[src/rtl/wallace_pkg.sv]
// Shared widths, types and tree-sizing helper for the 16x16 Wallace multiplier.
//   OP_W        : operand width
//   PROD_W      : product width
//   prod_t      : one weight-aligned row / the product
//   TREE_LEVELS : number of 3:2 reduction levels (16->11->8->6->4->3->2)
//   rows_at()   : row count present at the input of a given level
package wallace_pkg;

  localparam int OP_W        = 16;
  localparam int PROD_W      = 32;
  localparam int TREE_LEVELS = 6;

  typedef logic [PROD_W-1:0] prod_t;

  // Each level turns every full group of three rows into two (sum, carry)
  // and passes the leftover rows through untouched.
  function automatic int rows_at(int unsigned lvl);
    int n;
    n = OP_W;
    for (int unsigned k = 0; k < lvl; k++) begin
      n = 2 * (n / 3) + (n % 3);
    end
    return n;
  endfunction

endpackage

[src/rtl/wallace_fa.sv]
// 1-bit full adder used as the 3:2 compressor in the Wallace tree and as the
// ripple cell of the final carry-propagate adder.
//   a, b, cin : addend bits of equal weight
//   s         : sum bit (same weight)
//   cout      : carry bit (next weight up)
module wallace_fa (
  input  logic a,
  input  logic b,
  input  logic cin,
  output logic s,
  output logic cout
);

  assign s    = a ^ b ^ cin;
  assign cout = (a & b) | (cin & (a ^ b));

endmodule

[src/rtl/wallace_16bit.sv]
// Two-stage pipelined unsigned 16x16 -> 32 multiplier.
// Operands are registered, reduced by a Wallace tree of 3:2 full adders down to
// two rows, summed by a ripple adder and registered into Z.
//   clk       : clock, rising edge
//   rst       : asynchronous active-high reset
//   in_valid  : A/B carry a valid operand pair
//   A, B      : unsigned operands
//   out_valid : Z carries a valid product (in_valid delayed two edges)
//   Z         : product A*B, updated every cycle
module wallace_16bit
  import wallace_pkg::*;
(
  input  logic            clk,
  input  logic            rst,
  input  logic            in_valid,
  input  logic [OP_W-1:0] A,
  input  logic [OP_W-1:0] B,
  output logic            out_valid,
  output logic [PROD_W-1:0] Z
);

  logic [OP_W-1:0] a_q, a_d, b_q, b_d;
  logic            vin_q, vin_d;
  prod_t           z_q, z_d;
  logic            vout_q, vout_d;

  // Partial-product rows, already shifted to their weight.
  prod_t pp [OP_W];
  for (genvar i = 0; i < OP_W; i++) begin : pp_g
    assign pp[i] = prod_t'(a_q & {OP_W{b_q[i]}}) << i;
  end

  // Row-level Wallace reduction. Every row is kept at full product width;
  // constant-zero bit positions fold away. The carry out of column 31 is
  // dropped since the exact product never exceeds 32 bits.
  for (genvar k = 0; k < TREE_LEVELS; k++) begin : lvl_g
    localparam int N_IN  = rows_at(k);
    localparam int N_GRP = N_IN / 3;
    localparam int N_OUT = rows_at(k + 1);

    prod_t r_in  [N_IN];
    prod_t r_out [N_OUT];

    if (k == 0) begin : src_g
      for (genvar r = 0; r < N_IN; r++) begin : cp_g
        assign r_in[r] = pp[r];
      end
    end else begin : src_g
      for (genvar r = 0; r < N_IN; r++) begin : cp_g
        assign r_in[r] = lvl_g[k-1].r_out[r];
      end
    end

    for (genvar g = 0; g < N_GRP; g++) begin : grp_g
      prod_t s_row, c_row;
      assign c_row[0] = 1'b0;
      for (genvar col = 0; col < PROD_W - 1; col++) begin : col_g
        wallace_fa u_fa (
          .a    (r_in[3*g][col]),
          .b    (r_in[3*g+1][col]),
          .cin  (r_in[3*g+2][col]),
          .s    (s_row[col]),
          .cout (c_row[col+1])
        );
      end
      assign s_row[PROD_W-1] = r_in[3*g][PROD_W-1] ^ r_in[3*g+1][PROD_W-1]
                             ^ r_in[3*g+2][PROD_W-1];
      assign r_out[2*g]   = s_row;
      assign r_out[2*g+1] = c_row;
    end

    for (genvar r = 0; r < N_IN - 3 * N_GRP; r++) begin : pass_g
      assign r_out[2*N_GRP+r] = r_in[3*N_GRP+r];
    end
  end

  // Final ripple carry-propagate adder; bit 0 is a half adder.
  prod_t                 row_x, row_y, sum;
  logic [PROD_W-1:1]     cpa_c;

  assign row_x    = lvl_g[TREE_LEVELS-1].r_out[0];
  assign row_y    = lvl_g[TREE_LEVELS-1].r_out[1];
  assign sum[0]   = row_x[0] ^ row_y[0];
  assign cpa_c[1] = row_x[0] & row_y[0];

  for (genvar col = 1; col < PROD_W - 1; col++) begin : cpa_g
    wallace_fa u_fa (
      .a    (row_x[col]),
      .b    (row_y[col]),
      .cin  (cpa_c[col]),
      .s    (sum[col]),
      .cout (cpa_c[col+1])
    );
  end
  assign sum[PROD_W-1] = row_x[PROD_W-1] ^ row_y[PROD_W-1] ^ cpa_c[PROD_W-1];

  always_comb begin
    a_d    = A;
    b_d    = B;
    vin_d  = in_valid;
    z_d    = sum;
    vout_d = vin_q;
  end

  always_ff @(posedge clk or posedge rst) begin
    if (rst) begin
      a_q    <= '0;
      b_q    <= '0;
      vin_q  <= 1'b0;
      z_q    <= '0;
      vout_q <= 1'b0;
    end else begin
      a_q    <= a_d;
      b_q    <= b_d;
      vin_q  <= vin_d;
      z_q    <= z_d;
      vout_q <= vout_d;
    end
  end

  assign Z         = z_q;
  assign out_valid = vout_q;

endmodule

[config.mk]
export PLATFORM = ihp-sg13g2
export DESIGN_NAME = wallace_16bit
export DESIGN_NICKNAME = d
export VERILOG_FILES = /design/src/rtl/wallace_pkg.sv /design/src/rtl/wallace_fa.sv /design/src/rtl/wallace_16bit.sv
export SDC_FILE = /design/constraint.sdc
export NUM_CORES = 1
export LEC_CHECK = 0
export BUFFER_PORTS_ARGS = -buffer_cell sg13g2_buf_4
export CAP_MARGIN = 10
export CORE_UTILIZATION = 45
export DETAILED_ROUTE_END_ITERATION = 10
export SLEW_MARGIN = 5
export SYNTH_ARGS = -nofsm -noshare
export SYNTH_HDL_FRONTEND = slang
export SYNTH_SLANG_ARGS = --single-unit
[constraint.sdc]
create_clock -name clk -period 5.23 [get_ports clk]
set_clock_uncertainty 0.15 [all_clocks]
set_input_delay 1.3075 -clock clk [delete_from_list [all_inputs] [get_ports clk]]
set_output_delay 1.3075 -clock clk [all_outputs]
set_load 0.02 [all_outputs]
Word-level counts from Yosys, hierarchy flattened
Cells that the tools add are included.
- register bits after elaboration: 66
- logic and storage cells: 1767
- bitwise gates (word level): 1762
- operators with widths (cell ; number):
    $xor A1 B1 Y1 ; 632
    $and A1 B1 Y1 ; 613
    $or A1 B1 Y1 ; 330
    $and A16 B16 Y16 ; 16
    $xor A1 B1 Y1 const AB ; 45
    $xor A1 B1 Y1 const B ; 41
    $and A1 B1 Y1 const A ; 40
    $and A1 B1 Y1 const AB ; 40
    $xor A1 B1 Y1 const A ; 5

Longest topological paths before layout
Gate-level depths: netlist of run 1.
- depth after elaboration: 63
- gate-level depth with buffers: 32
- gate-level depth less buffers: 24

Hierarchy
A second synthesis of run 1 with hierarchy kept.
- cell total of the unflattened synthesis: 2690
- area total of the unflattened synthesis: 30418.4 µm²
- modules (own cells, without submodules) (module ; instances ; cells each ; area an instance (µm²)):
    wallace_fa ; 464 ; 5 ; 52.6
    wallace_16bit ; 1 ; 370 ; 6003.8

Least setup slack after synthesis of run 1
OpenSTA, ideal clock, no wires.
- kind: register to register
- start: register b_q[11]
- end: register z_q[30] (netlist: Z[30])
- library setup time: 0.125 ns
- data arrival time: 3.617 ns
- data required time: 4.955 ns
- path slack: 1.338 ns
- stages on the path, launching flop included: 33
- path buffers: 8
- clock period less this slack: 3.892 ns
- cells stage by stage: dfrbpq_1 > buf_16 > nand2_1 > xor2_1 > xnor2_1 > or2_1 > buf_2 > and4_1 > buf_2 > or3_1 > buf_2 > and4_1 > o21ai_1 > buf_2 > and4_1 > or4_1 > buf_1 > nor3_2 > nor2_1 > a221oi_1 > nand3b_1 > buf_8 > nand4_1 > nand4_1 > and3_2 > a221oi_1 > o21ai_1 > buf_4 > nand3_1 > a21oi_1 > or4_1 > a22oi_1 > xor2_1
- word-level cells in the longest chain between the ends: 49
- elaborated cells on any way between the ends: 605
- classes of those cells: bitwise (605)
- RTL lines (what ; RTL line ; RTL):
    start: declaration ; wallace_16bit.sv:22 ; logic [OP_W-1:0] a_q, a_d, b_q, b_d;
    start signal: assignment ; wallace_16bit.sv:108 ; b_q <= '0;
    start signal: assignment ; wallace_16bit.sv:114 ; b_q <= b_d;
    $and A16 B16 Y16 * ; wallace_16bit.sv:30 ; assign pp[i] = prod_t'(a_q & {OP_W{b_q[i]}}) << i;
    $and A1 B1 Y1 ; wallace_fa.sv:15 ; assign cout = (a & b) | (cin & (a ^ b));
    $or A1 B1 Y1 ; wallace_fa.sv:15 ;
    $xor A1 B1 Y1 ; wallace_fa.sv:14, wallace_fa.sv:15 ;
    $xor A1 B1 Y1 ; wallace_fa.sv:14 ; assign s = a ^ b ^ cin;
    $xor A1 B1 Y1 ; wallace_fa.sv:14, wallace_fa.sv:15 ;
    $xor A1 B1 Y1 (2 in a row) ; wallace_fa.sv:14 ;
    $xor A1 B1 Y1 ; wallace_fa.sv:14, wallace_fa.sv:15 ;
    (+33 left out) ; -- ;
    $and A1 B1 Y1 ; wallace_fa.sv:15 ;
    $or A1 B1 Y1 ; wallace_fa.sv:15 ;
    $and A1 B1 Y1 ; wallace_fa.sv:15 ;
    $or A1 B1 Y1 ; wallace_fa.sv:15 ;
    $and A1 B1 Y1 ; wallace_fa.sv:15 ;
    $or A1 B1 Y1 ; wallace_fa.sv:15 ;
    $xor A1 B1 Y1 * ; wallace_fa.sv:14 ;
    via cpa_g[30].u_fa.s ; wallace_fa.sv:10 ; output logic s,
    end signal: assignment ; wallace_16bit.sv:116 ; z_q <= z_d;
    end: declaration ; wallace_16bit.sv:24 ; prod_t z_q, z_d;
Mark *: on every way through the listed nets, which the timed path passes. The rest lies on a longest branch.

Final worst setup path of run 1
- start: register a_q[6]
- end: register z_q[30] (netlist: Z[30])
- word-level cells in the longest chain between the ends: 59
- elaborated cells on any way between the ends: 579
- classes of those cells: bitwise (579)
- RTL lines (what ; RTL line ; RTL):
    start: declaration ; wallace_16bit.sv:22 ;
    start signal: assignment ; wallace_16bit.sv:107 ; a_q <= '0;
    start signal: assignment ; wallace_16bit.sv:113 ; a_q <= a_d;
    $and A16 B16 Y16 ; wallace_16bit.sv:30 ;
    $xor A1 B1 Y1 ; wallace_fa.sv:14, wallace_fa.sv:15 ;
    $and A1 B1 Y1 or $xor A1 B1 Y1 (tied branches) ; wallace_fa.sv:15, wallace_fa.sv:14 ;
    $or A1 B1 Y1 or $xor A1 B1 Y1 (tied branches) ; wallace_fa.sv:15, wallace_fa.sv:14 ;
    $xor A1 B1 Y1 (tied with other cells) ; wallace_fa.sv:14, wallace_fa.sv:15 ;
    $and A1 B1 Y1 (tied with other cells) ; wallace_fa.sv:15 ;
    $or A1 B1 Y1 (tied with other cells) ; wallace_fa.sv:15 ;
    $xor A1 B1 Y1 (tied with other cells) ; wallace_fa.sv:14, wallace_fa.sv:15 ;
    (+44 left out) ; -- ;
    $and A1 B1 Y1 * ; wallace_fa.sv:15 ;
    $or A1 B1 Y1 * ; wallace_fa.sv:15 ;
    $and A1 B1 Y1 * ; wallace_fa.sv:15 ;
    $or A1 B1 Y1 * ; wallace_fa.sv:15 ;
    $and A1 B1 Y1 * ; wallace_fa.sv:15 ;
    $or A1 B1 Y1 * ; wallace_fa.sv:15 ;
    $xor A1 B1 Y1 * ; wallace_fa.sv:14 ;
    via cpa_g[30].u_fa.s ; wallace_fa.sv:10 ;
Marks and branches as above.

==> flow_summary.yaml, run 1 <==
run_status:
  status: "finished, violations left"
  violations: "max-fanout violations"
die:
  ios: 68
  initial_core_util_pct: 45.4
  core-area_mm2: 0.0569
  die_width_um: 275
  die_area_mm2: 0.0754
  die_h_um: 275
  nWellTaps: 0
  rows: 63
sta:
  relSlewSlack_pct: 84.7
  drv_slew: 0
  fin_crit_ns: 4.81
  worst_pin_slew_ns: 0.382
  setup_violations: 0
  fmax_mhz: 208
  period_share_pct: 92.0
  worst_slack_ns: 0.417
  drv_fanout: 1
  setup_tns_ns: 0
  finalHoldViolCount: 0
  holdWs_ns: 0.0448
synth:
  synthFlopType: "dfrbpq_1"
  ys_seq_area_share_pct: 12.5
  syn_nets: 2175
  avgSynthCellArea_um2: 12.1
  synth_seq_cells: 66
  yosysUniqueCellTypes: 37
  synthCells: 2140
  synth_area_mm2: 0.0258
  ys_warn_count: 1
cells_and_area:
  drive_gt1_share_pct: 6.93
  fin_area_mm2: 0.0256
  layout.nets: 2216
  area_growth_pct: -0.808
  fin_cells: 2193
  fin_util_pct: 45.0
  insertedDiodeCount: 0
  fill_cells: 3699
routing:
  wirelength_mm: 51.7
  num_vias: 14200
  drc: 0
  metal3WireLength_mm: 23.3
  firstDrtPassIters: 4
  routedWlPerCell_um: 23.6
  vias_per_cell: 6.46
  ant_nets: 0
  wl_metal2_mm: 26.2
  metal4_length_mm: 2.21
  drtIter0Drc: 843
worst_setup_path:
  crit_slowest_cell: "nand3b_1"
  crit_fanout: 8
  crit_arrival_ns: 4.83
  start_kind: "flop"
  crit_type: "flop to flop"
  critPathMostFrequentCell: "xnor2_1"
  required_ns: 5.25
  cp-end-kind: "flop"
  max_stage_delay_ns: 0.30
clock_network:
  clockRootBuffer: "buf_8"
  cts_buffers: 17
  clk_pin_slew_ns: 0.03
  cts_tree: "done"
  hold_buffers: 0
  clk_path_buf_depth: 2
  cts_sinks: 66
  htree_levels: 4
  clock_latency_ns: 0.32
place:
  place_ws_ns: 0.289
  dp.cells: 2148
  placed_area_mm2: 0.0247
  hpwlAfterDp_mm: 42.1
  io_buffers: 67
  gp_congestion: 0.489
global_routing:
  track_usage_pct: 8.85
  grt_pass1_wl_mm: 82.4
  grt_pass1_vias: 13700
  grt_max_degree: 17
  grt-ovfl-total: 0
  antenna_found_initial: 0
worst_hold_path:
  hold_path_class: "flop to flop"
pwr:
  max-vdd-ir-drop_v: 0.00888
  total_power_mw: 5.57
  p_leak_nw: 2050
  cellPowerDensity_mw_per_mm2: 217
job:
  maxCapViolCount: 0
==> worst paths after layout <==
kind / start / slack (ns) / endpoint / cells past startpoint
max: a_q[6] / 0.42 / Z[30] / 28
min: vin_q / 0.04 / out_valid / 0
max reg2reg: a_q[6] / 0.42 / Z[30] / 28
min reg2reg: vin_q / 0.04 / out_valid / 0
max in group asynchronous: rst / 2.84 / Z[15] / 5
min in group asynchronous: rst / 1.19 / vin_q / 2
==> metal layers <==
layer	track usage (%)	share of wire, %	vias to the layer above
Metal1	-	-	7346
Metal2	21.5	51	6464
Metal3	14.5	45	364
Metal4	0	4.3	2
Metal5	0	0.0019	-
==> timing repair <==
| item | CTS | global route |
|---|---|---|
| setup endpoints to repair | 0 | 3 |
| resized for setup | 0 | 2 |
| setup buffers | 0 | 14 |
==> power breakdown <==
part           total (mW)  internal, mW  switching, mW
Sequential          0.999         0.962         0.0364
Clock               0.691         0.467          0.223
Combinational        3.88          1.66           2.22
Total                5.57          3.09           2.48
==> layout make-up <==
type	instances	area, um^2	area share (%)
Clock buffer	17	749	2.92
Clock inverter	14	76.2	0.297
Inverter	54	294	1.15
Multi-Input combinational cell	1804	19000	74.2
Sequential cell	66	3230	12.6
Timing Repair Buffer	238	2270	8.85
==> cell usage in the layout (no fill, tap or decap), types with 2 or more instances in the layout <==
cell type / count
inv_1: 68
a221oi_1: 33
or3_1: 28
buf_8: 2
dfrbpq_1: 66
nand3b_1: 13
nor2b_1: 29
buf_1: 152
xnor2_1: 292
nor2_1: 85
nor4_2: 3
a21oi_1: 102
and2_1: 65
nor3_1: 28
buf_2: 17
or2_1: 52
buf_4: 68
and4_1: 14
buf_16: 16
nor2_2: 5
nand3_1: 65
nor3_2: 3
o21ai_1: 200
xor2_1: 111
and3_2: 2
nand2_1: 352
nor4_1: 13
nand4_1: 63
a21o_1: 66
a22oi_1: 82
and3_1: 22
or4_1: 5
a21oi_2: 12
nand2b_1: 33
mux2_1: 2
nand2_2: 23
==> sequential cells by signal, summed over array words and instances, names as in the netlist <==
name / flops
Z: 32
a_q: 16
b_q: 16
out_valid: 1
vin_q: 1
==> critical path: cells and delay by family (launching register included) <==
family	cells	cell delay, ns
and+or+nand+nor	10	1.54
xor gates and xnor gates	8	1.27
AOI/OAI and AO/OA	6	0.69
buffers and inverters	4	0.73
DFF	1	0.27
==> cells by family after synthesis <==
logic type	Yosys count	share of synthesized area [%]
buf+inv	270	13.9
flops	66	12.5
xor+xnor	403	22.6
compound gates	496	19.9
mux	2	0.140
simple gates	903	30.9
==> cell usage after synthesis (50+ instances only) <==
cell type,number,area [um^2]
buf_2,62,562
or2_1,52,472
a22oi_1,82,890
nand3_1,65,590
buf_1,61,443
dfrbpq_1,66,3230
nor2_1,85,617
inv_1,54,294
nand2_1,352,2550
nand4_1,63,686
o21ai_1,200,1810
buf_8,50,1180
xor2_1,111,1610
and2_1,65,590
a21oi_1,102,925
a21o_1,66,838
xnor2_1,292,4240
(Power assumes the default switching activity.)
==> run 2: changes to the inputs <==
Settings changed: CORE_MARGIN set to 35.
==> flow_summary.yaml, run 2 (synthesis results as in run 1) <==
run_status:
  status: "finished, violations left"
  violations: "max-fanout violations"
pwr:
  clkPwrFrac_pct: 12.4
  p_comb_share_pct: 69.8
  switching_share_pct: 44.2
  cellPowerDensity_mw_per_mm2: 218
  p_int_mw: 3.11
  seqPwrFrac_pct: 17.8
  power_switching_mw: 2.47
  p_leak_nw: 2030
  max-vdd-ir-drop_v: 0.00933
worst_setup_path:
  required_ns: 5.26
  setup.worst_path.start: "a_q[6]"
  cp-end-kind: "flop"
  start_kind: "flop"
  crit_fanout: 8
  crit_arrival_ns: 4.84
  ff2ff_path_depth: 27
  crit_type: "flop to flop"
  r2r-end: "Z[31]"
  r2r_start: "a_q[6]"
  rrSetupSlack_ns: 0.42
routing:
  firstDrtPassIters: 5
  drtIter0Drc: 759
  vias_per_cell: 6.38
  routedWlPerCell_um: 23.5
  num_vias: 14000
  ant_nets: 0
  wirelength_mm: 51.5
  drc: 0
clock_network:
  cts_buffers: 17
  clk_pin_slew_ns: 0.03
  cts_tree: "done"
  clockRootBuffer: "buf_8"
  clock_latency_ns: 0.31
  clk_path_buf_depth: 2
  cts_resized: 0
  cts_sinks: 66
  htree_levels: 4
global_routing:
  track_usage_pct: 6.77
  antenna_found_initial: 0
  grt_max_degree: 17
  grt_pass1_wl_mm: 80.8
  grt-ovfl-total: 0
  grt_pass1_vias: 13300
cells_and_area:
  layout.cells.most_common: "nand2_1"
  insertedDiodeCount: 0
  largest_reg_flops: 32
  fin_util_pct: 45.6
  layout_common_cells: "nand2_1, xnor2_1, o21ai_1"
  fin_area_mm2: 0.0256
  layout.nets: 2215
  drive_gt1_share_pct: 6.84
  area_growth_pct: -0.906
sta:
  fin_crit_ns: 4.81
  fmax_mhz: 208
  drv_slew: 0
  worst_pin_slew_ns: 0.412
  period_share_pct: 91.9
  relSlewSlack_pct: 83.6
  finalHoldViolCount: 0
  rsz0062_at_grt: "no"
  setup_tns_ns: 0
  setup_violations: 0
  drv_fanout: 1
die:
  die_h_um: 310
  die_width_um: 310
  die_area_mm2: 0.0959
  rows: 62
  initial_core_util_pct: 46.0
  core-area_mm2: 0.0561
  ios: 68
  nWellTaps: 0
place:
  io_buffers: 67
  gp_congestion: 0.498
  placed_area_mm2: 0.0246
  hpwlAfterDp_mm: 42.7
worst_hold_path:
  hold_depth: 0
  hold_path_class: "flop to flop"
  worstHoldStart: "vin_q"
  holdPathEnd: "out_valid"
job:
  maxCapViolCount: 0
run 2: cell count changes in the layout (fill, tap and decap cells not counted):
| cell | delta |
|---|---|
| buf_1 | +1 |
| buf_2 | -1 |
| buf_8 | -1 |
run 2: worst max-delay path: stages, from the launching register on:
cell      delay, ns
dfrbpq_1       0.31
buf_1          0.21
buf_1          0.22
nand2_1        0.15
xnor2_1        0.14
xnor2_1        0.22
a21oi_1        0.17
nor3_1         0.24
o21ai_1        0.20
xnor2_1        0.17
nor3_1         0.07
o21ai_1        0.17
xor2_1         0.16
xnor2_1        0.19
nand2_1        0.11
a21o_1         0.16
nor4_2         0.19
nand4_1        0.21
nand4_1        0.10
and3_2         0.19
a221oi_1       0.06
o21ai_1        0.21
buf_1          0.13
nand2_2        0.08
a21o_1         0.14
a221oi_1       0.15
a22oi_1        0.08
o21ai_1        0.09
run 2: power by group through the flow:
| stage | Clock (mW) | Combinational [mW] | Sequential [mW] |
|---|---|---|---|
| finish | 0.691 | 3.90 | 0.997 |
| global route | 0.736 | 4.32 | 1.00 |
| CTS | 0.712 | 3.83 | 0.999 |
| detailed placement | 0 | 3.82 | 1.00 |
| global placement | 0 | 3.72 | 1.00 |
| floorplan | 0 | 3.26 | 1.05 |
run 2: through the flow:
stage	setup WS [ns]	cells	total power [mW]	hold WS, ns
3_5_place_dp	0.336	2142	4.82	0.0405
4_1_cts	0.309	2173	5.54	0.0548
5_1_grt	0.00210	2192	6.06	0.0556
6_report	0.422	2192	5.59	0.0494
2_1_floorplan	1.34	2140	4.32	0.0336
3_3_place_gp	0.419	2142	4.72	0.0374
run 2: routing by layer:
metal / vias to the layer above / share of wire [%] / wire length (um) / track usage [%]
Metal1: 7340 / - / - / -
Metal2: 6320 / 50 / 25900 / 15.9
Metal3: 333 / 46 / 23600 / 11.5
Metal4: 2 / 3.9 / 1980 / 0.0693
Metal5: - / 0.019 / 10 / 0
run 2: area by class of cell:
| type | count | area (um^2) |
|---|---|---|
| fillers | 3520 | 30500 |
| multi-input cells | 1804 | 19000 |
| flip-flops and latches | 66 | 3230 |
| repair buffers | 237 | 2240 |
| clock buffers | 17 | 749 |
| inverters | 54 | 294 |
| clock inverters | 14 | 76.2 |
run 2: how the worst max path moves through the flow:
stage	endpoint	slack, ns
6_report	Z[31]	0.42
5_1_grt	Z[30]	0.002
4_1_cts	Z[30]	0.31
3_5_place_dp	Z[30]	0.34
3_3_place_gp	Z[30]	0.42
2_1_floorplan	Z[30]	1.34
run 2: repair_timing:
item                       in CTS  in global routing
setup buffers                   0                 19
hold buffers                    0                  0
setup endpoints to repair       0                  3
